**config.mk**
```make
export PLATFORM = ihp-sg13g2
export DESIGN_NAME = clk_period_meter_flat
export DESIGN_NICKNAME = d
export VERILOG_FILES = /design/src/rtl/clk_period_meter_pkg.sv /design/src/rtl/clk_period_meter_if.sv /design/src/rtl/clk_period_meter_sync_edge_detect.sv /design/src/rtl/clk_period_meter.sv /design/src/flat_wrapper.sv
export SDC_FILE = /design/constraint.sdc
export NUM_CORES = 1
export LEC_CHECK = 0
export BUFFER_PORTS_ARGS = -buffer_cell sg13g2_buf_2
export CAP_MARGIN = 5
export CORE_AREA = 18 18 178 165
export DETAILED_ROUTE_END_ITERATION = 8
export DIE_AREA = 0 0 196 183
export SETUP_SLACK_MARGIN = 0.2
export SKIP_LAST_GASP = 1
export SLEW_MARGIN = 20
export SYNTH_ARGS = -nofsm -noshare
export SYNTH_HDL_FRONTEND = slang
export SYNTH_SLANG_ARGS = --single-unit
export TNS_END_PERCENT = 30
```
**constraint.sdc**
```tcl
create_clock -name clk -period 1.5 [get_ports clk]
set_input_delay 0.075 -clock clk [delete_from_list [all_inputs] [get_ports clk]]
set_output_delay 0.075 -clock clk [all_outputs]
set_load 0.05 [all_outputs]
```
**src/rtl/clk_period_meter_pkg.sv**
```systemverilog
// Shared timing definitions for the slow-clock meter and the toggle divider.
// Latency: n/a (types and constants only).
// Backpressure: n/a.
//
// DEF_EXP_PERIOD is the one place the divider period lives. The divider and
// the meter both take their default from it, so the two cannot drift apart.
package clk_period_meter_pkg;

  // Measurement FSM encoding.
  typedef enum logic [1:0] {
    ST_IDLE = 2'd0,
    ST_ARM  = 2'd1,
    ST_MEAS = 2'd2
  } meter_state_e;

  localparam int DEF_CNT_W      = 32;
  localparam int DEF_EXP_PERIOD = 100;

endpackage

```
**src/rtl/clk_period_meter_if.sv**
```systemverilog
// Bundle of the meter's control input, the slow input and the measurement outputs.
// Latency: n/a (wiring only).
// Backpressure: none; every output is a level or a one-cycle pulse that the consumer samples each cycle.
//
// Ports (master = meter side):
//   en, sig_in                  -> into the meter
//   tick, period, high_time,
//   period_valid, locked,
//   timeout                     <- from the meter
interface clk_period_meter_if
  import clk_period_meter_pkg::*;
#(
  parameter int CNT_W = DEF_CNT_W
);
  logic             en;
  logic             sig_in;
  logic             tick;
  logic [CNT_W-1:0] period;
  logic [CNT_W-1:0] high_time;
  logic             period_valid;
  logic             locked;
  logic             timeout;

  modport master (
    input  en, sig_in,
    output tick, period, high_time, period_valid, locked, timeout
  );

  modport slave (
    output en, sig_in,
    input  tick, period, high_time, period_valid, locked, timeout
  );
endinterface

```
**src/rtl/clk_period_meter_sync_edge_detect.sv**
```systemverilog
// Two-flop synchroniser plus a history flop, giving a clean level and single-cycle rise/fall strobes.
// Latency: level is 2 clk edges after d_i is sampled; rise/fall are combinational off level and history.
// Backpressure: none.
//
// Ports: clk, rst (async, active-low), d_i (asynchronous input),
//        level_o (synchronised level), rise_o, fall_o (one-cycle strobes).
module clk_period_meter_sync_edge_detect (
  input  logic clk,
  input  logic rst,
  input  logic d_i,
  output logic level_o,
  output logic rise_o,
  output logic fall_o
);

  logic sync1_q;
  logic sync2_q;
  logic prev_q;

  always_ff @(posedge clk or negedge rst) begin
    if (!rst) begin
      sync1_q <= 1'b0;
      sync2_q <= 1'b0;
      prev_q  <= 1'b0;
    end else begin
      sync1_q <= d_i;
      sync2_q <= sync1_q;
      prev_q  <= sync2_q;
    end
  end

  assign level_o = sync2_q;
  assign rise_o  = sync2_q & ~prev_q;
  assign fall_o  = ~sync2_q & prev_q;

endmodule

```
**src/rtl/clk_period_meter.sv**
```systemverilog
// Measures rise-to-rise period and high time of a slow square wave, emits a tick per rise, flags lock and loss of input.
// Latency: tick/period/period_valid appear 3 clk edges after sig_in is first sampled high (2 sync + 1 output register).
// Backpressure: none; tick and period_valid are one-cycle pulses that the consumer must take when they occur.
//
// Ports: clk, rst (async, active-low) plain; bus (clk_period_meter_if.master):
//   en in, sig_in in (async), tick out, period out, high_time out,
//   period_valid out, locked out, timeout out (sticky).
module clk_period_meter
  import clk_period_meter_pkg::*;
#(
  parameter int CNT_W      = DEF_CNT_W,
  parameter int EXP_PERIOD = DEF_EXP_PERIOD,
  parameter int TOL        = 2,
  parameter int LOCK_N     = 4,
  parameter int TIMEOUT    = 1000000
) (
  input logic                clk,
  input logic                rst,
  clk_period_meter_if.master bus
);

  localparam int LC_W = $clog2(LOCK_N + 1);

  localparam logic [CNT_W-1:0] EXP_C = CNT_W'(EXP_PERIOD);
  localparam logic [CNT_W-1:0] TOL_C = CNT_W'(TOL);
  localparam logic [CNT_W-1:0] TO_C  = CNT_W'(TIMEOUT);
  localparam logic [CNT_W-1:0] ONE_C = CNT_W'(1);
  localparam logic [LC_W-1:0]  LN_C  = LC_W'(LOCK_N);

  logic level;
  logic rise;
  logic fall;

  clk_period_meter_sync_edge_detect u_sync (
    .clk     (clk),
    .rst     (rst),
    .d_i     (bus.sig_in),
    .level_o (level),
    .rise_o  (rise),
    .fall_o  (fall)
  );

  meter_state_e     state_q,    state_d;
  logic [CNT_W-1:0] cnt_q,      cnt_d;
  logic [CNT_W-1:0] hcnt_q,     hcnt_d;
  logic [CNT_W-1:0] period_q,   period_d;
  logic [CNT_W-1:0] high_q,     high_d;
  logic [LC_W-1:0]  lock_cnt_q, lock_cnt_d;
  logic             tick_q,     tick_d;
  logic             pv_q,       pv_d;
  logic             locked_q,   locked_d;
  logic             tmo_q,      tmo_d;

  // Both counters saturate at TIMEOUT so a dead input can never wrap them
  // back into a plausible-looking period.
  logic [CNT_W-1:0] cnt_inc;
  logic [CNT_W-1:0] hcnt_inc;
  logic [CNT_W-1:0] diff;
  logic             in_range;
  logic [LC_W-1:0]  lock_inc;

  assign cnt_inc  = (cnt_q  < TO_C) ? cnt_q  + ONE_C : TO_C;
  assign hcnt_inc = (hcnt_q < TO_C) ? hcnt_q + ONE_C : TO_C;

  // Absolute difference taken by ordering first, so no signed arithmetic
  // or underflow is involved.
  assign diff     = (cnt_q >= EXP_C) ? (cnt_q - EXP_C) : (EXP_C - cnt_q);
  assign in_range = (diff <= TOL_C);
  assign lock_inc = (lock_cnt_q == LN_C) ? LN_C : lock_cnt_q + 1'b1;

  always_comb begin
    state_d    = state_q;
    cnt_d      = cnt_q;
    hcnt_d     = hcnt_q;
    period_d   = period_q;
    high_d     = high_q;
    lock_cnt_d = lock_cnt_q;
    locked_d   = locked_q;
    tmo_d      = tmo_q;
    pv_d       = 1'b0;
    tick_d     = rise & bus.en;

    if (!bus.en) begin
      // Disable overrides everything, including a rise in the same cycle.
      // period/high_time keep their last values for the consumer.
      state_d    = ST_IDLE;
      cnt_d      = '0;
      hcnt_d     = '0;
      lock_cnt_d = '0;
      locked_d   = 1'b0;
      tmo_d      = 1'b0;
    end else begin
      unique case (state_q)
        ST_IDLE: begin
          state_d = ST_ARM;
        end

        ST_ARM: begin
          if (rise) begin
            // First edge only opens the window; there is nothing to report yet.
            cnt_d   = ONE_C;
            hcnt_d  = ONE_C;
            tmo_d   = 1'b0;
            state_d = ST_MEAS;
          end else begin
            cnt_d = cnt_inc;
            if (cnt_q == TO_C) begin
              tmo_d      = 1'b1;
              locked_d   = 1'b0;
              lock_cnt_d = '0;
            end
          end
        end

        ST_MEAS: begin
          if (rise) begin
            // A rise on the timeout cycle is still a valid period.
            period_d = cnt_q;
            pv_d     = 1'b1;
            cnt_d    = ONE_C;
            hcnt_d   = ONE_C;
            tmo_d    = 1'b0;
            if (in_range) begin
              lock_cnt_d = lock_inc;
              locked_d   = (lock_inc == LN_C);
            end else begin
              lock_cnt_d = '0;
              locked_d   = 1'b0;
            end
          end else begin
            cnt_d = cnt_inc;
            if (fall) begin
              high_d = hcnt_q;
            end else if (level) begin
              hcnt_d = hcnt_inc;
            end
            if (cnt_q == TO_C) begin
              tmo_d      = 1'b1;
              locked_d   = 1'b0;
              lock_cnt_d = '0;
              state_d    = ST_ARM;
            end
          end
        end

        default: begin
          state_d = ST_IDLE;
        end
      endcase
    end
  end

  always_ff @(posedge clk or negedge rst) begin
    if (!rst) begin
      state_q    <= ST_IDLE;
      cnt_q      <= '0;
      hcnt_q     <= '0;
      period_q   <= '0;
      high_q     <= '0;
      lock_cnt_q <= '0;
      tick_q     <= 1'b0;
      pv_q       <= 1'b0;
      locked_q   <= 1'b0;
      tmo_q      <= 1'b0;
    end else begin
      state_q    <= state_d;
      cnt_q      <= cnt_d;
      hcnt_q     <= hcnt_d;
      period_q   <= period_d;
      high_q     <= high_d;
      lock_cnt_q <= lock_cnt_d;
      tick_q     <= tick_d;
      pv_q       <= pv_d;
      locked_q   <= locked_d;
      tmo_q      <= tmo_d;
    end
  end

  assign bus.tick         = tick_q;
  assign bus.period       = period_q;
  assign bus.high_time    = high_q;
  assign bus.period_valid = pv_q;
  assign bus.locked       = locked_q;
  assign bus.timeout      = tmo_q;

endmodule

```
**src/flat_wrapper.sv**
```systemverilog
// flat-port wrapper written by rule: the top's interface ports become plain ports
module clk_period_meter_flat import clk_period_meter_pkg::*;
#(
  parameter int CNT_W      = DEF_CNT_W,
  parameter int EXP_PERIOD = DEF_EXP_PERIOD,
  parameter int TOL        = 2,
  parameter int LOCK_N     = 4,
  parameter int TIMEOUT    = 1000000
)
  (clk, rst, bus_en, bus_sig_in, bus_tick, bus_period, bus_high_time, bus_period_valid, bus_locked, bus_timeout);
  clk_period_meter_if #(.CNT_W(CNT_W)) bus_i ();
  input logic clk;
  input logic rst;
  input wire logic [$bits(bus_i.en)-1:0] bus_en;
  input wire logic [$bits(bus_i.sig_in)-1:0] bus_sig_in;
  output wire logic [$bits(bus_i.tick)-1:0] bus_tick;
  output wire logic [$bits(bus_i.period)-1:0] bus_period;
  output wire logic [$bits(bus_i.high_time)-1:0] bus_high_time;
  output wire logic [$bits(bus_i.period_valid)-1:0] bus_period_valid;
  output wire logic [$bits(bus_i.locked)-1:0] bus_locked;
  output wire logic [$bits(bus_i.timeout)-1:0] bus_timeout;
  assign bus_i.en = bus_en;
  assign bus_i.sig_in = bus_sig_in;
  assign bus_tick = bus_i.tick;
  assign bus_period = bus_i.period;
  assign bus_high_time = bus_i.high_time;
  assign bus_period_valid = bus_i.period_valid;
  assign bus_locked = bus_i.locked;
  assign bus_timeout = bus_i.timeout;
  clk_period_meter #(.CNT_W(CNT_W), .EXP_PERIOD(EXP_PERIOD), .TOL(TOL), .LOCK_N(LOCK_N), .TIMEOUT(TIMEOUT)) u_core (.clk(clk), .rst(rst), .bus(bus_i));
endmodule
```
======== Word-level counts from Yosys, hierarchy flattened ========
Index checks and enable logic that the tools add are counted.
W data, S select, Z words.
word-level totals
  bits of input ports ..................... 4
  register bits ........................... 140
  output and inout bits ................... 68
cells by class
  add/subtract/negate cells ............... 5
  equal/unequal tests ..................... 14
  bitwise operators ....................... 6
  reduce and logical (&&, ||, !) cells .... 8
  multiplexer cells ....................... 37
  order comparisons ....................... 4
operator list
  operator                 count
  $mux W32                 11
  $add A32 B1 Y32 const B  2
  $lt A32 B20 Y1 const B   2
  $pmux W32 S2             1
  $eq A32 B20 Y1 const B   1
  $ge A32 B7 Y1 const B    1
  $le A32 B2 Y1 const B    1
  $sub A32 B7 Y32 const B  1
  $sub A7 B32 Y32 const A  1
  $mux W3                  6
  $mux W1                  12
  $mux W2                  4
  $ne A4 B3 Y1 const B     2
  $reduce_and A4 Y1        2
  $eq A3 B3 Y1 const B     2
  $ne A3 B1 Y1 const B     2
  $ne A3 B2 Y1 const B     2
  $ne A3 B3 Y1 const B     2
  $pmux W2 S3              1
  $pmux W3 S2              1
  $reduce_and A3 Y1        2
  $reduce_and A2 Y1        2
  $add A3 B1 Y3 const B    1
  $and A1 B1 Y1            3
  7 further kinds          9

======== Depth between registers and ports, before layout ========
Gate-level depths: netlist of run 1.
  depth in word-level cells ............... 7
  depth in mapped cells ................... 9
  gate-level depth less buffers ........... 6

======== By module ========
From an unflattened synthesis of run 1, not the netlist that was laid out.
unflattened totals
  cell total of the unflattened synthesis .. 549
  area, all modules ....................... 9111.7 um2
modules (own cells, without submodules)
  module                             sequential area each (um2)  cells each  area an instance (um2)  instances
  clk_period_meter                   4360.0                      544         8946.6                  1
  clk_period_meter_sync_edge_detect  147.0                       5           165.1                   1

======== Worst setup path after synthesis of run 1 ========
No wires, ideal clock.
  kind .................................... flip-flop to flip-flop
  start point ............................. register u_core.cnt_q[1]
  end point ............................... register u_core.cnt_q[18]
  arrival time ............................ 1.297 ns
  library setup time ...................... 0.127 ns
  setup slack ............................. 0.076 ns
  stages on the path, launching flop included .. 10
  cells stage by stage .................... dfrbpq_1 > buf_16 > and4_1 > buf_8 > nand4_1 > buf_4 > nor4_2 > a21oi_1 > o21ai_1 > nand3_1
on the way
  word-level cells in the longest chain between the ends .. 5
  elaborated cells on any way between the ends .. 6
  classes of those cells .................. add/sub (1); order compare (1); mux (4)
RTL lines
  item                                               line                                             RTL
  start: declaration                                 clk_period_meter.sv:44                           logic [CNT_W-1:0] cnt_q, cnt_d;
  start signal: assignment                           clk_period_meter.sv:167                          cnt_q <= cnt_d;
  $add A32 B1 Y32 or $lt A32 B20 Y1 (tied branches)  clk_period_meter.sv:62                           assign cnt_inc = (cnt_q < TO_C) ? cnt_q + ONE_C : TO_C;
  $mux W32 (*)                                       clk_period_meter.sv:62
  $mux W32 (*)                                       clk_period_meter.sv:99, clk_period_meter.sv:116
  $mux W32 (*)                                       --
  $mux W32 (*)                                       clk_period_meter.sv:83                           if (!bus.en) begin
Mark *: on every way between the ends. The rest lies on a longest branch, timed or not. The select of a mux whose other input is x is not followed.
A chain may end at the register's enable or synchronous reset.

======== Worst setup path after layout of run 1 ========
  start point ............................. register u_core.hcnt_q[2]
  end point ............................... register u_core.hcnt_q[16]
on the way
  word-level cells in the longest chain between the ends .. 7
  elaborated cells on any way between the ends .. 8
  classes of those cells .................. add/sub (1); order compare (1); mux (6)
RTL lines
  item                                               line                     RTL
  start: declaration                                 clk_period_meter.sv:45   logic [CNT_W-1:0] hcnt_q, hcnt_d;
  start signal: assignment                           clk_period_meter.sv:168  hcnt_q <= hcnt_d;
  $add A32 B1 Y32 or $lt A32 B20 Y1 (tied branches)  clk_period_meter.sv:63   assign hcnt_inc = (hcnt_q < TO_C) ? hcnt_q + ONE_C : TO_C;
  $mux W32 (*)                                       clk_period_meter.sv:63
  $mux W32 (*)                                       clk_period_meter.sv:134  end else if (level) begin
  $mux W32 (*)                                       clk_period_meter.sv:132  if (fall) begin
  $mux W32 (*)                                       clk_period_meter.sv:116  if (rise) begin
  $pmux W32 S2 (*)                                   clk_period_meter.sv:93   unique case (state_q)
  $mux W32 (*)                                       clk_period_meter.sv:83
Marks and branches as above.

==> report_table.html, run 1 <==
<table>
<tr><th>Metric</th><th>Value</th></tr>
<tr><th colspan="2">Power and ir drop</th></tr>
<tr><td>Worst voltage drop across the vdd grid</td><td>15.09 mV</td></tr>
<tr><td>Leak Pwr</td><td>812.3 nW</td></tr>
<tr><td>Ratio of total power to cell area</td><td>560.6 nW/µm²</td></tr>
<tr><th colspan="2">Yosys</th></tr>
<tr><td>Syn Inst Count</td><td>525</td></tr>
<tr><td>Sequential area share after synthesis</td><td>49.76%</td></tr>
<tr><td>Number of distinct library cell variants in the gate-level netlist after synthesis</td><td>37</td></tr>
<tr><td>Top area cells in the synthesized netlist</td><td>dfrbpq_1, mux2_1, o21ai_1, buf_1, a21oi_1</td></tr>
<tr><td>Post-synthesis instance area</td><td>9057 µm²</td></tr>
<tr><td>Flip-flop and latch count after synthesis</td><td>92</td></tr>
<tr><td>Mean Syn Cell Area</td><td>17.25 µm²</td></tr>
<tr><td>Post-synth top area cell</td><td>dfrbpq_1</td></tr>
<tr><td>Total of warnings raised by yosys</td><td>1</td></tr>
<tr><td>Area share of the leading cell type in the synthesized netlist</td><td>49.76%</td></tr>
<tr><th colspan="2">Drt</th></tr>
<tr><td>Drt drc</td><td>0</td></tr>
<tr><td>Number of detailed-route iterations in the first pass</td><td>4</td></tr>
<tr><td>Detailed-route vias per instance</td><td>6.461</td></tr>
<tr><td>Detail-routed net length per standard cell</td><td>27.36 µm</td></tr>
<tr><td>Via Count</td><td>4374</td></tr>
<tr><td>WL final</td><td>18.53 mm</td></tr>
<tr><td>Remaining number of nets flagged by the antenna check after routing</td><td>0</td></tr>
<tr><td>DRT iter0 DRCs</td><td>366</td></tr>
<tr><th colspan="2">Worst setup path</th></tr>
<tr><td>RR Startpoint</td><td>u_core.hcnt_q[2]</td></tr>
<tr><td>Cell at the slowest stage of the critical path</td><td>dfrbpq_2</td></tr>
<tr><td>Crit Path Class</td><td>reg -&gt; reg</td></tr>
<tr><td>Startpoint type of the worst setup path</td><td>flip-flop</td></tr>
<tr><td>Beginning of the critical path</td><td>u_core.hcnt_q[2]</td></tr>
<tr><td>Largest stage delay on the critical path</td><td>0.19 ns</td></tr>
<tr><td>Cell type with the highest occurrence count on the critical path</td><td>nand4_1</td></tr>
<tr><td>Critical path data required time</td><td>1.68 ns</td></tr>
<tr><td>Endpoint of the most critical register-to-register path</td><td>u_core.hcnt_q[16]</td></tr>
<tr><td>Signal arrival time at the worst endpoint</td><td>1.58 ns</td></tr>
<tr><td>Internal reg-to-reg setup slack</td><td>0.1 ns</td></tr>
<tr><td>Worst Reg2Reg Path Length in Cells</td><td>9</td></tr>
<tr><td>CP max FO</td><td>3</td></tr>
<tr><td>Crit end category</td><td>flip-flop</td></tr>
<tr><td>Critical path endpoint</td><td>u_core.hcnt_q[16]</td></tr>
<tr><td>Ordered list of cells on the worst path</td><td>and4_1, nand4_1, buf_2, buf_8, nor3_2, buf_1, nand4_1, a21oi_1, nor2b_2</td></tr>
<tr><th colspan="2">Global route</th></tr>
<tr><td>First-pass GRT wire length</td><td>28.50 mm</td></tr>
<tr><td>Pin count of the biggest net entering global routing</td><td>17</td></tr>
<tr><td>Via count of the first global-routing pass</td><td>4252</td></tr>
<tr><td>Antenna violations before repair</td><td>0</td></tr>
<tr><td>Total track usage</td><td>6.821%</td></tr>
<tr><td>GRT Residual Overflow</td><td>0</td></tr>
<tr><th colspan="2">STA</th></tr>
<tr><td>Setup-failing EPs final</td><td>0</td></tr>
<tr><td>Final Cycle Share</td><td>93.42%</td></tr>
<tr><td>Number of max-fanout violations in the final report</td><td>1</td></tr>
<tr><td>Final Skew</td><td>0.01433 ns</td></tr>
<tr><td>Max-slew violations</td><td>0</td></tr>
<tr><td>Highest achievable clock rate</td><td>713.6 MHz</td></tr>
<tr><td>Unrepaired setup endpoints after global routing</td><td>true</td></tr>
<tr><td>Sum Neg Setup Slack</td><td>0 ns</td></tr>
<tr><td>Min Clock Period, post-route</td><td>1.401 ns</td></tr>
<tr><td>Slew at the pin closest to its max-slew limit</td><td>0.2802 ns</td></tr>
<tr><td>Number of failing hold endpoints at the final stage</td><td>0</td></tr>
<tr><td>Relative slew slack</td><td>88.82%</td></tr>
<tr><th colspan="2">Hold path</th></tr>
<tr><td>Hold/Removal Path Class</td><td>in -&gt; async</td></tr>
<tr><th colspan="2">Placement</th></tr>
<tr><td>Port Buf Inserts</td><td>47</td></tr>
<tr><td>Cell count after placement</td><td>593</td></tr>
<tr><td>DPL Wire Length</td><td>12.94 mm</td></tr>
<tr><td>Placer congestion estimate</td><td>0.5198</td></tr>
<tr><th colspan="2">Clock tree</th></tr>
<tr><td>Latest clock arrival within the worst-skew pair</td><td>0.30 ns</td></tr>
<tr><td>Deepest clock path buffer count</td><td>2</td></tr>
<tr><td>Clock root buffer master</td><td>buf_8</td></tr>
<tr><td># H-tree levels</td><td>4</td></tr>
<tr><td>Clock transition at the registers of the reported paths</td><td>0.03 ns</td></tr>
<tr><td>Number of buffers inserted during clock tree synthesis</td><td>17</td></tr>
<tr><td>TritonCTS clock tree</td><td>built</td></tr>
<tr><td>Count of clock tree sinks</td><td>92</td></tr>
<tr><th colspan="2">Die</th></tr>
<tr><td>Initial Util</td><td>39.57%</td></tr>
<tr><td>Tapcells</td><td>0</td></tr>
<tr><td>Top-level port count</td><td>72</td></tr>
<tr><td>Die boundary height</td><td>183 µm</td></tr>
<tr><td>Die area</td><td>35870 µm²</td></tr>
<tr><td>Core area</td><td>22890 µm²</td></tr>
<tr><td>Standard-cell row count</td><td>38</td></tr>
<tr><td>Floorplan die width</td><td>196 µm</td></tr>
<tr><th colspan="2">Final layout</th></tr>
<tr><td>Final-stage net count</td><td>668</td></tr>
<tr><td>Area Growth Syn to Fin</td><td>21.66%</td></tr>
<tr><td>Share of the core filled with cells</td><td>48.14%</td></tr>
<tr><td>Layout cell share with drive strength beyond 1</td><td>23.93%</td></tr>
<tr><td>Final std cells w/o fill</td><td>677</td></tr>
<tr><td>Antenna diode count</td><td>0</td></tr>
<tr><th colspan="2">Outcome</th></tr>
<tr><td>Status</td><td>finished, violations left</td></tr>
<tr><td>Violations in the final reports</td><td>max-fanout violations</td></tr>
<tr><th colspan="2">Run</th></tr>
<tr><td>Max-capacitance violation count</td><td>0</td></tr>
</table>
where the power goes:
part | total, W | switching (W) | internal (W)
Sequential | 0.00338 | 0.0000194 | 0.00336
Clock | 0.00247 | 0.000783 | 0.00169
Combinational | 0.000327 | 0.000227 | 0.0000999
Total | 0.00618 | 0.00103 | 0.00515
area by class of cell:
type | instances | area, µm²
inverters | 19 | 103.4
repair buffers | 168 | 1493
tie cells | 24 | 174.2
fillers | 1311 | 11870
clock inverters | 4 | 21.77
multi-input cells | 342 | 3847
clock buffers | 28 | 829.2
flip-flops and latches | 92 | 4551
Yosys cell counts:
cell	instances
a21oi_2	1
nand3b_1	6
and3_1	1
nor3_1	24
nor2_2	1
buf_4	12
o21ai_1	59
a22oi_1	4
nor4_2	2
nor2_1	24
a21o_1	20
and2_2	1
buf_1	49
or3_1	1
dfrbpq_1	92
nor2b_1	6
mux2_2	1
and4_1	5
or4_1	1
buf_16	3
tielo	1
inv_1	19
or2_1	2
buf_8	3
nor4_1	9
buf_2	4
and3_2	1
a21oi_1	37
or2_2	1
nand2_1	32
nand2b_1	8
nand4_1	15
mux2_1	44
and2_1	15
nand3_1	16
a221oi_1	3
nor3_2	2
sequential cells by signal, summed over array words and instances (netlist names):
register / flops
u_core.bus.high_time: 20
u_core.bus.locked: 1
u_core.bus.period: 20
u_core.bus.period_valid: 1
u_core.bus.tick: 1
u_core.bus.timeout: 1
u_core.cnt_q: 20
u_core.hcnt_q: 20
u_core.lock_cnt_q: 3
u_core.state_q: 2
u_core.u_sync.level_o: 1
u_core.u_sync.prev_q: 1
u_core.u_sync.sync1_q: 1
critical path, delay by kind of cell (launching register included):
family	cells	cell delay [ns]
and+or+nand+nor	5	0.63
buffers and inverters	3	0.33
DFF	1	0.19
AOI/OAI and AO/OA	1	0.14
metal layers:
layer	wire (µm)	GRT usage [%]	vias to the layer above	part of all wire, %
Metal5	11	0	-	0.059
Metal1	-	-	2162	-
Metal2	9317	16.77	2046	50
Metal4	932	0.3362	4	5.0
Metal3	8263	10.90	162	45
cell usage in the layout (no fill, tap or decap), types with 15 or more instances in the layout:
master     n
buf_1     96
tielo     24
mux2_1    44
and2_1    15
nor2_1    19
inv_1     23
o21ai_1   59
dfrbpq_1  68
dfrbpq_2  24
buf_2     69
a21o_1    19
nand2_1   31
nor3_1    20
nand3_1   16
nand4_1   15
buf_16    16
a21oi_1   32
cells by family after synthesis:
family          share of synthesized area (%)
other cells                           0.08013
buf+inv                                 9.676
mux                                     9.035
simple gates                            17.91
flops                                   49.76
compound gates                          13.54
how the worst min path moves through the flow:
stage                     from  slack, ns  depth (start not counted)                      end
floorplan           bus_sig_in       0.11                          0    u_core.u_sync.sync1_q
global placement    bus_sig_in       0.17                          1    u_core.u_sync.sync1_q
detailed placement  bus_sig_in       0.17                          1    u_core.u_sync.sync1_q
CTS                        rst      0.006                          1  u_core.bus.high_time[8]
global route               rst       0.01                          1  u_core.bus.high_time[8]
finish                     rst       0.02                          1  u_core.bus.high_time[8]
what timing repair did:
action	CTS	global route
endpoints found under the setup margin	55	58
hold buffers	1	0
endpoints found under the hold margin	1	0
resized for setup	26	57
setup buffers	16	35
pin swaps	21	31
metrics by stage:
stage	instance area, µm²	setup slack [ns]	hold slack [ns]	total power [W]
finish	11020	0.09874	0.01922	0.006177
CTS	10500	0.1398	0.005713	0.006184
floorplan	9226	0.1902	0.1072	0.003635
global route	11020	-0.01608	0.01035	0.006351
detailed placement	9406	-0.05656	0.1700	0.003686
global placement	9406	-0.07252	0.1686	0.003681
Power figures use the tool's default switching activity.
==> run 2: changes to the inputs <==
- ABC_AREA: unset -> 1
- CORE_AREA: 18 18 178 165 -> 18 18 172 160
- DIE_AREA: 0 0 196 183 -> 0 0 190 178
- PLACE_DENSITY: unset -> 0.73
==> run 2 against run 1 <==
The flow still finishes with violations (max-fanout violations). Area after synthesis shrank 7.5%. Clock power is essentially flat. Global-route usage is essentially flat. Largest cell class unchanged. Core utilization grew 1.4 points. Highest routed layer unchanged. Flip-flop and latch count is the same. Final cell count grew 8.9%. Combinational power grew to 2.9 times the previous value. Critical endpoint is now u_core.cnt_q[9].
==> report_table.html, run 2 <==
<table>
<tr><th>Metric</th><th>Value</th></tr>
<tr><th colspan="2">Outcome</th></tr>
<tr><td>Status</td><td>finished, violations left</td></tr>
<tr><td>Violations in the final reports</td><td>max-fanout violations</td></tr>
<tr><th colspan="2">Clock tree</th></tr>
<tr><td>Count of clock tree sinks</td><td>92 (unchanged)</td></tr>
<tr><td>Clock root buffer master</td><td>buf_8</td></tr>
<tr><td>Deepest clock path buffer count</td><td>2 (unchanged)</td></tr>
<tr><td># H-tree levels</td><td>4 (unchanged)</td></tr>
<tr><td>Number of buffers inserted during clock tree synthesis</td><td>17 (unchanged)</td></tr>
<tr><td>Latest clock arrival within the worst-skew pair</td><td>0.31 ns (about the same)</td></tr>
<tr><td>Clock transition at the registers of the reported paths</td><td>0.03 ns (about the same)</td></tr>
<tr><td>TritonCTS clock tree</td><td>built</td></tr>
<tr><th colspan="2">Final layout</th></tr>
<tr><td>Area Growth Syn to Fin</td><td>26.99%</td></tr>
<tr><td>Layout cell share with drive strength beyond 1</td><td>22.52% (-1.4 points)</td></tr>
<tr><td>Final-stage net count</td><td>728 (+9.0%)</td></tr>
<tr><td>Antenna diode count</td><td>0 (unchanged)</td></tr>
<tr><td>Most frequent standard cell in the layout excluding fill and tap cells</td><td>buf_1</td></tr>
<tr><td>Final std cells w/o fill</td><td>737 (+8.9%)</td></tr>
<tr><td>Share of the core filled with cells</td><td>49.51% (+1.4 points)</td></tr>
<tr><td>Most frequent cells in the layout</td><td>buf_1, dfrbpq_1, nand2_1</td></tr>
<tr><td>Post-route cell area</td><td>10640 µm² (-3.5%)</td></tr>
<tr><th colspan="2">Worst setup path</th></tr>
<tr><td>Cell type with the highest occurrence count on the critical path</td><td>buf_1</td></tr>
<tr><td>Largest stage delay on the critical path</td><td>0.20 ns (about the same)</td></tr>
<tr><td>Crit Path Class</td><td>reg -&gt; reg</td></tr>
<tr><td>Cell at the slowest stage of the critical path</td><td>dfrbpq_2</td></tr>
<tr><td>Signal arrival time at the worst endpoint</td><td>1.63 ns (+0.05 ns)</td></tr>
<tr><td>Crit end category</td><td>flip-flop</td></tr>
<tr><td>Critical path data required time</td><td>1.66 ns (-0.02 ns)</td></tr>
<tr><td>Ordered list of cells on the worst path</td><td>nand2_2, nor2_2, nand3_1, nor2_2, nand2_2, buf_1, buf_1, buf_1, buf_1, buf_1, buf_2, inv_2, a21oi_2, o21ai_1, nand2_1, o21ai_1</td></tr>
<tr><td>Startpoint type of the worst setup path</td><td>flip-flop</td></tr>
<tr><td>CP max FO</td><td>3 (unchanged)</td></tr>
<tr><th colspan="2">Drt</th></tr>
<tr><td>Number of detailed-route iterations in the first pass</td><td>4 (unchanged)</td></tr>
<tr><td>WL final</td><td>16.92 mm (-8.7%)</td></tr>
<tr><td>Wire length on Metal2</td><td>8.634 mm (-7.3%)</td></tr>
<tr><td>DRT iter0 DRCs</td><td>229 (-37%)</td></tr>
<tr><td>Sum of Metal3 wire segment lengths after detailed routing</td><td>7.389 mm (-11%)</td></tr>
<tr><td>Remaining number of nets flagged by the antenna check after routing</td><td>0 (unchanged)</td></tr>
<tr><td>Detailed-route vias per instance</td><td>5.889 (-8.9%)</td></tr>
<tr><td>Drt drc</td><td>0 (unchanged)</td></tr>
<tr><td>Detail-routed net length per standard cell</td><td>22.96 µm (-16%)</td></tr>
<tr><td>Via Count</td><td>4340 (-0.78%)</td></tr>
<tr><td>Amount of wire on Metal4 after detailed routing</td><td>873 µm (-6.3%)</td></tr>
<tr><th colspan="2">STA</th></tr>
<tr><td>Min Clock Period, post-route</td><td>1.469 ns (+0.06749 ns)</td></tr>
<tr><td>Max-slew violations</td><td>0 (unchanged)</td></tr>
<tr><td>Slew at the pin closest to its max-slew limit</td><td>0.2275 ns (-0.05269 ns)</td></tr>
<tr><td>Final Skew</td><td>0.02510 ns (+0.01078 ns)</td></tr>
<tr><td>Number of failing hold endpoints at the final stage</td><td>0 (unchanged)</td></tr>
<tr><td>Unrepaired setup endpoints after global routing</td><td>true</td></tr>
<tr><td>Final Cycle Share</td><td>97.92% (+4.5 points)</td></tr>
<tr><td>Number of max-fanout violations in the final report</td><td>1 (unchanged)</td></tr>
<tr><td>Final worst setup slack</td><td>0.03125 ns (-0.06749 ns)</td></tr>
<tr><td>Final-layout worst hold slack</td><td>0.02023 ns (+0.001009 ns)</td></tr>
<tr><td>Setup-failing EPs final</td><td>0 (unchanged)</td></tr>
<tr><td>Highest achievable clock rate</td><td>680.9 MHz (-4.6%)</td></tr>
<tr><td>Relative slew slack</td><td>90.93% (+2.1 points)</td></tr>
<tr><th colspan="2">Power and ir drop</th></tr>
<tr><td>Ratio of total power to cell area</td><td>668.5 nW/µm² (+19%)</td></tr>
<tr><td>Leak Pwr</td><td>746.1 nW (-8.2%)</td></tr>
<tr><td>Worst voltage drop across the vdd grid</td><td>5.608 mV (-63%)</td></tr>
<tr><th colspan="2">Run</th></tr>
<tr><td>Max-capacitance violation count</td><td>0 (unchanged)</td></tr>
<tr><th colspan="2">Yosys</th></tr>
<tr><td>Post-synthesis instance area</td><td>8375 µm² (-7.5%)</td></tr>
<tr><td>Top area cells in the synthesized netlist</td><td>dfrbpq_1, o21ai_1, nand2_1, nor2_1, inv_1</td></tr>
<tr><td>Number of distinct library cell variants in the gate-level netlist after synthesis</td><td>30 (-19%)</td></tr>
<tr><td>Syn Inst Count</td><td>559 (+6.5%)</td></tr>
<tr><td>Area share of the leading cell type in the synthesized netlist</td><td>53.81% (+4.1 points)</td></tr>
<tr><td>Total of warnings raised by yosys</td><td>1 (unchanged)</td></tr>
<tr><td>Top flip-flop cell by instance count after synthesis</td><td>dfrbpq_1</td></tr>
<tr><td>Count leader, synth</td><td>dfrbpq_1</td></tr>
<tr><td>Post-synth top area cell</td><td>dfrbpq_1</td></tr>
<tr><td>Flip-flop and latch count after synthesis</td><td>92 (unchanged)</td></tr>
<tr><td>Sequential area share after synthesis</td><td>53.81% (+4.1 points)</td></tr>
<tr><td>List of most frequent post-synthesis cells</td><td>dfrbpq_1, nand2_1, inv_1</td></tr>
<tr><td>Mean Syn Cell Area</td><td>14.98 µm² (-13%)</td></tr>
<tr><th colspan="2">Placement</th></tr>
<tr><td>Post-Place Cell Area</td><td>9126 µm² (-3.0%)</td></tr>
<tr><td>DPL Wire Length</td><td>12.13 mm (-6.2%)</td></tr>
<tr><td>Port Buf Inserts</td><td>47 (unchanged)</td></tr>
<tr><td>Placer congestion estimate</td><td>0.4941 (-4.9%)</td></tr>
<tr><td>Cell count after placement</td><td>650 (+9.6%)</td></tr>
<tr><td>Worst setup slack after placement</td><td>-0.0001370 ns (+0.05643 ns)</td></tr>
<tr><th colspan="2">Die</th></tr>
<tr><td>Die boundary height</td><td>178 µm (-2.7%)</td></tr>
<tr><td>Die area</td><td>33820 µm² (-5.7%)</td></tr>
<tr><td>Tapcells</td><td>0 (unchanged)</td></tr>
<tr><td>Floorplan die width</td><td>190 µm (-3.1%)</td></tr>
<tr><td>Standard-cell row count</td><td>37 (-2.6%)</td></tr>
<tr><td>Core area</td><td>21480 µm² (-6.2%)</td></tr>
<tr><td>Initial Util</td><td>38.99% (-0.58 points)</td></tr>
<tr><td>Top-level port count</td><td>72 (unchanged)</td></tr>
<tr><th colspan="2">Global route</th></tr>
<tr><td>Antenna violations before repair</td><td>0 (unchanged)</td></tr>
<tr><td>GRT Residual Overflow</td><td>0 (unchanged)</td></tr>
<tr><td>Via count of the first global-routing pass</td><td>4236 (-0.38%)</td></tr>
<tr><td>Pin count of the biggest net entering global routing</td><td>17 (unchanged)</td></tr>
<tr><td>First-pass GRT wire length</td><td>26.65 mm (-6.5%)</td></tr>
<tr><td>Total track usage</td><td>6.771% (-0.050 points)</td></tr>
<tr><th colspan="2">Hold path</th></tr>
<tr><td>Hold/Removal Path Class</td><td>in -&gt; reg</td></tr>
</table>
run 2: cell count changes after synthesis, sizes merged, moves of 6 or more:
| cell | change |
|---|---|
| nand2 | +63 |
| inv | +57 |
| mux2 | -44 |
| nor2 | +44 |
| buf | -34 |
| a21o | -19 |
| and2 | -14 |
| o21ai | +9 |
| nor3 | -8 |
| nor4 | -7 |
| xnor2 | +7 |
| nand2b | -6 |
run 2: final cells by class:
type,instances,area (µm²)
timing repair buffer,160,1341
multi-input combinational,353,3299
tie,24,174.2
clock inverter,4,21.77
fill,1220,10850
clock buffer,28,829.2
sequential,92,4527
inverter,76,444.5
run 2: worst paths after layout:
path | depth (start not counted) | to | slack, ns | startpoint
min in group asynchronous | 1 | u_core.bus.period[8] | 0.04 | rst
worst max register to register | 16 | u_core.cnt_q[9] | 0.03 | u_core.cnt_q[1]
worst min-delay path | 3 | u_core.state_q[0] | 0.02 | bus_en
worst min register to register | 0 | u_core.u_sync.level_o | 0.19 | u_core.u_sync.sync1_q
max in group asynchronous | 3 | u_core.hcnt_q[10] | 0.99 | rst
worst max-delay path | 16 | u_core.cnt_q[9] | 0.03 | u_core.cnt_q[1]
run 2: per-stage QoR:
step | power (W) | setup TNS [ns]
CTS | 0.007095 | 0
finish | 0.007110 | 0
global route | 0.007353 | -0.7296
global placement | 0.004599 | 0
floorplan | 0.004333 | 0
detailed placement | 0.004619 | -0.0001370
run 2: metal layers:
metal | part of all wire (%) | GRT usage, %
Metal2 | 51 | 17.56
Metal3 | 44 | 10.39
Metal4 | 5.2 | 0.02695
Metal5 | 0.14 | 0
run 2: what timing repair did:
item,CTS,global route
pin swaps,16,27
gates resized for setup,12,49
hold endpoints to repair,2,0
endpoints found under the setup margin,41,73
setup buffers,32,21
hold buffers,2,0
run 2: cell families (layout without fill, tap and decap cells):
| family | Yosys count | after routing | share of synthesized area [%] |
|---|---|---|---|
| and+or+nand+nor | 229 | 229 | 23.33 |
| AOI/OAI and AO/OA | 115 | 115 | 12.69 |
| buffers and inverters | 113 | 268 | 8.471 |
| DFF | 92 | 92 | 53.81 |
| xor gates and xnor gates | 8 | 8 | 1.387 |
| other | 1 | 24 | 0.08666 |
| muxes | 1 | 1 | 0.2166 |
run 2: worst max-delay path: cells and delay by family (launching register included):
| family | cells | cell delay, ns |
|---|---|---|
| AOI/OAI and AO/OA | 3 | 0.21 |
| buffers and inverters | 7 | 0.46 |
| and+or+nand+nor | 6 | 0.48 |
| DFF | 1 | 0.20 |
run 2: power by group:
part | total [W] | switching (W) | internal, W
combinational | 0.000957 | 0.000694 | 0.000263
clock | 0.00245 | 0.000760 | 0.00169
sequential | 0.00371 | 0.0000760 | 0.00363
==> run 3: changes to the inputs <==
- ABC_AREA: 1 -> 0
- CORE_AREA: 18 18 172 160 -> 18 18 178 165
- DIE_AREA: 0 0 190 178 -> 0 0 196 183
- PLACE_DENSITY: 0.73 -> 0.72
==> run 3 against run 2 <==
The run still ends with max-fanout violations unresolved. Fmax rose by 9.8%. Combinational power decreased by 67%. First-iteration DRC count grew 48%. Count of clock-buffer cells in the layout unchanged. Largest power group unchanged.
==> report_table.html, run 3 (synthesized netlist as in run 1, its figures left out) <==
<table>
<tr><th>Metric</th><th>Value</th></tr>
<tr><th colspan="2">Clock tree</th></tr>
<tr><td>Count of clock tree sinks</td><td>92 (unchanged)</td></tr>
<tr><td>Clock root buffer master</td><td>buf_8</td></tr>
<tr><td># H-tree levels</td><td>4 (unchanged)</td></tr>
<tr><td>Clock transition at the registers of the reported paths</td><td>0.03 ns (about the same)</td></tr>
<tr><td>Number of buffers inserted during clock tree synthesis</td><td>17 (unchanged)</td></tr>
<tr><td>Deepest clock path buffer count</td><td>2 (unchanged)</td></tr>
<tr><td>Latest clock arrival within the worst-skew pair</td><td>0.31 ns (about the same)</td></tr>
<tr><td>TritonCTS clock tree</td><td>built</td></tr>
<tr><th colspan="2">STA</th></tr>
<tr><td>Number of failing hold endpoints at the final stage</td><td>0 (unchanged)</td></tr>
<tr><td>Setup-failing EPs final</td><td>0 (unchanged)</td></tr>
<tr><td>Sum Neg Setup Slack</td><td>0 ns (unchanged)</td></tr>
<tr><td>Slew at the pin closest to its max-slew limit</td><td>0.2784 ns (+0.05083 ns)</td></tr>
<tr><td>Max-slew violations</td><td>0 (unchanged)</td></tr>
<tr><td>Unrepaired setup endpoints after global routing</td><td>true</td></tr>
<tr><td>Min Clock Period, post-route</td><td>1.338 ns (-0.1308 ns)</td></tr>
<tr><td>Final Cycle Share</td><td>89.20% (-8.7 points)</td></tr>
<tr><td>Relative slew slack</td><td>88.90% (-2.0 points)</td></tr>
<tr><td>Final Skew</td><td>0.02691 ns (+0.001805 ns)</td></tr>
<tr><td>Highest achievable clock rate</td><td>747.4 MHz (+9.8%)</td></tr>
<tr><td>Number of max-fanout violations in the final report</td><td>1 (unchanged)</td></tr>
<tr><th colspan="2">Drt</th></tr>
<tr><td>Via Count</td><td>4321 (-0.44%)</td></tr>
<tr><td>Remaining number of nets flagged by the antenna check after routing</td><td>0 (unchanged)</td></tr>
<tr><td>Detail-routed net length per standard cell</td><td>26.82 µm (+17%)</td></tr>
<tr><td>Detailed-route vias per instance</td><td>6.421 (+9.0%)</td></tr>
<tr><td>DRT iter0 DRCs</td><td>338 (+48%)</td></tr>
<tr><td>WL final</td><td>18.05 mm (+6.7%)</td></tr>
<tr><td>Number of detailed-route iterations in the first pass</td><td>4 (unchanged)</td></tr>
<tr><td>Drt drc</td><td>0 (unchanged)</td></tr>
<tr><th colspan="2">Worst setup path</th></tr>
<tr><td>RR Startpoint</td><td>u_core.cnt_q[9]</td></tr>
<tr><td>Startpoint type of the worst setup path</td><td>flip-flop</td></tr>
<tr><td>Buf+Inv Stages, Crit Path</td><td>2 (-5)</td></tr>
<tr><td>CP max FO</td><td>8 (+5)</td></tr>
<tr><td>Largest stage delay on the critical path</td><td>0.27 ns (+0.07 ns)</td></tr>
<tr><td>Cell family with the largest share of critical-path delay</td><td>compound AO/OA/AOI/OAI gates</td></tr>
<tr><td>Crit Path Class</td><td>reg -&gt; reg</td></tr>
<tr><td>Ordered list of cells on the worst path</td><td>nand3b_1, nor4_2, buf_1, a21oi_2, o21ai_1, buf_4, o21ai_1, a21o_1</td></tr>
<tr><td>Signal arrival time at the worst endpoint</td><td>1.53 ns (-0.10 ns)</td></tr>
<tr><td>Cell at the slowest stage of the critical path</td><td>dfrbpq_1</td></tr>
<tr><td>Critical path data required time</td><td>1.70 ns (+0.04 ns)</td></tr>
<tr><td>Beginning of the critical path</td><td>u_core.cnt_q[9]</td></tr>
<tr><td>Cell type with the highest occurrence count on the critical path</td><td>o21ai_1</td></tr>
<tr><td>Crit end category</td><td>flip-flop</td></tr>
<tr><td>Internal reg-to-reg setup slack</td><td>0.16 ns (+0.13 ns)</td></tr>
<tr><th colspan="2">Die</th></tr>
<tr><td>Core area</td><td>22890 µm² (+6.6%)</td></tr>
<tr><td>Top-level port count</td><td>72 (unchanged)</td></tr>
<tr><td>Tapcells</td><td>0 (unchanged)</td></tr>
<tr><td>Standard-cell row count</td><td>38 (+2.7%)</td></tr>
<tr><td>Die boundary height</td><td>183 µm (+2.8%)</td></tr>
<tr><td>Floorplan die width</td><td>196 µm (+3.2%)</td></tr>
<tr><td>Initial Util</td><td>39.57% (+0.58 points)</td></tr>
<tr><td>Die area</td><td>35870 µm² (+6.1%)</td></tr>
<tr><th colspan="2">Outcome</th></tr>
<tr><td>Status</td><td>finished, violations left</td></tr>
<tr><td>Violations in the final reports</td><td>max-fanout violations</td></tr>
<tr><th colspan="2">Global route</th></tr>
<tr><td>First-pass GRT wire length</td><td>27.51 mm (+3.2%)</td></tr>
<tr><td>Via count of the first global-routing pass</td><td>4171 (-1.5%)</td></tr>
<tr><td>GRT Residual Overflow</td><td>0 (unchanged)</td></tr>
<tr><td>Total track usage</td><td>6.637% (-0.13 points)</td></tr>
<tr><td>Antenna violations before repair</td><td>0 (unchanged)</td></tr>
<tr><td>Pin count of the biggest net entering global routing</td><td>17 (unchanged)</td></tr>
<tr><th colspan="2">Final layout</th></tr>
<tr><td>Layout cell share with drive strength beyond 1</td><td>24.07% (+1.5 points)</td></tr>
<tr><td>Antenna diode count</td><td>0 (unchanged)</td></tr>
<tr><td>Most frequent cells in the layout</td><td>buf_1, buf_2, dfrbpq_1</td></tr>
<tr><td>Final-stage net count</td><td>664 (-8.8%)</td></tr>
<tr><td>Footprint of the multi-input gates</td><td>3837 µm² (+16%)</td></tr>
<tr><td>FILL cells</td><td>1294 (+6.1%)</td></tr>
<tr><td>Flip-flop and latch area</td><td>4552 µm² (+0.56%)</td></tr>
<tr><td>Area Growth Syn to Fin</td><td>20.77%</td></tr>
<tr><td>Post-route cell area</td><td>10940 µm² (+2.8%)</td></tr>
<tr><td>Most frequent standard cell in the layout excluding fill and tap cells</td><td>buf_1</td></tr>
<tr><th colspan="2">Power and ir drop</th></tr>
<tr><td>Combinational cell fraction of total power</td><td>5.1% (-8.4 points)</td></tr>
<tr><td>Ratio of total power to cell area</td><td>562.5 nW/µm² (-16%)</td></tr>
<tr><td>Worst voltage drop across the vdd grid</td><td>13.21 mV (+140%)</td></tr>
<tr><td>Share of total power in sequential cells</td><td>55.0% (+2.9 points)</td></tr>
<tr><td>Internal power contribution</td><td>0.005141 W (-7.9%)</td></tr>
<tr><td>Clk network pwr share</td><td>39.9% (+5.5 points)</td></tr>
<tr><td>Net Sw Power</td><td>0.001011 W (-34%)</td></tr>
<tr><td>Sw Share</td><td>16.43% (-5.1 points)</td></tr>
<tr><td>Leak Pwr</td><td>820.5 nW (+10%)</td></tr>
<tr><th colspan="2">Run</th></tr>
<tr><td>Max-capacitance violation count</td><td>0 (unchanged)</td></tr>
<tr><th colspan="2">Hold path</th></tr>
<tr><td>Hold/Removal Path Class</td><td>in -&gt; reg</td></tr>
<tr><td>Launch point of the worst hold path</td><td>bus_en</td></tr>
<tr><th colspan="2">Placement</th></tr>
<tr><td>Placer congestion estimate</td><td>0.5232 (+5.9%)</td></tr>
<tr><td>DPL Wire Length</td><td>13.03 mm (+7.4%)</td></tr>
<tr><td>Post-Place Cell Area</td><td>9468 µm² (+3.7%)</td></tr>
<tr><td>Port Buf Inserts</td><td>47 (unchanged)</td></tr>
</table>
-- run 3: worst reg2reg max path, stage by stage, from the launching register on --
cell and delay [ns]:
dfrbpq_1 0.27, nand3b_1 0.18, nor4_2 0.16, buf_1 0.11
a21oi_2 0.04, o21ai_1 0.10, buf_4 0.15, o21ai_1 0.09
a21o_1 0.14
-- run 3: path summary, 6_finish.rpt --
check	to	cells past startpoint
worst max-delay path	u_core.cnt_q[10]	8
worst min-delay path	u_core.state_q[1]	3
worst max register to register	u_core.cnt_q[10]	8
worst min register to register	u_core.u_sync.level_o	0
max in group asynchronous	u_core.bus.high_time[17]	4
min in group asynchronous	u_core.bus.high_time[6]	2
-- run 3: layer usage --
metal,vias up,track usage (%),wire length [µm]
Metal1,2147,-,-
Metal2,1966,16.63,9208
Metal3,204,10.35,7733
Metal4,4,0.3486,1069
Metal5,-,0,41
-- run 3: timing repair --
item,CTS,global route
hold buffers,2,0
gates resized for setup,14,64
setup buffers,9,29
hold endpoints to repair,3,0
setup endpoints to repair,45,69
pin swaps,9,29
-- run 3: power by group through the flow --
| stage | clock network (W) | logic, W | registers (W) |
|---|---|---|---|
| floorplan | 0 | 0.000216 | 0.00342 |
| global placement | 0 | 0.000274 | 0.00340 |
| detailed placement | 0 | 0.000281 | 0.00341 |
| CTS | 0.00249 | 0.000289 | 0.00338 |
| global route | 0.00261 | 0.000341 | 0.00338 |
| finish | 0.00246 | 0.000316 | 0.00338 |
-- run 3: stage by stage --
step                      setup slack, ns  total power, W  std cells  utilization (%)  hold WS [ns]
final                              0.1620        0.006153        673            47.79       0.03644
after global routing              0.05562        0.006328        673            47.79       0.07195
after CTS                          0.1699        0.006156        644            45.77       0.01523
after detailed placement          0.07258        0.003687        601            41.36        0.1665
after global placement            0.07337        0.003678        601            41.36        0.1673
after floorplan                    0.1902        0.003635        548                -        0.1072
-- run 3: layout make-up --
cell class	instances	share of cell area, %
tie	24	1.592
multi-input combinational	342	35.08
inverter	19	0.9454
sequential	92	41.62
clock buffer	28	7.580
timing repair buffer	164	12.99
clock inverter	4	0.1990
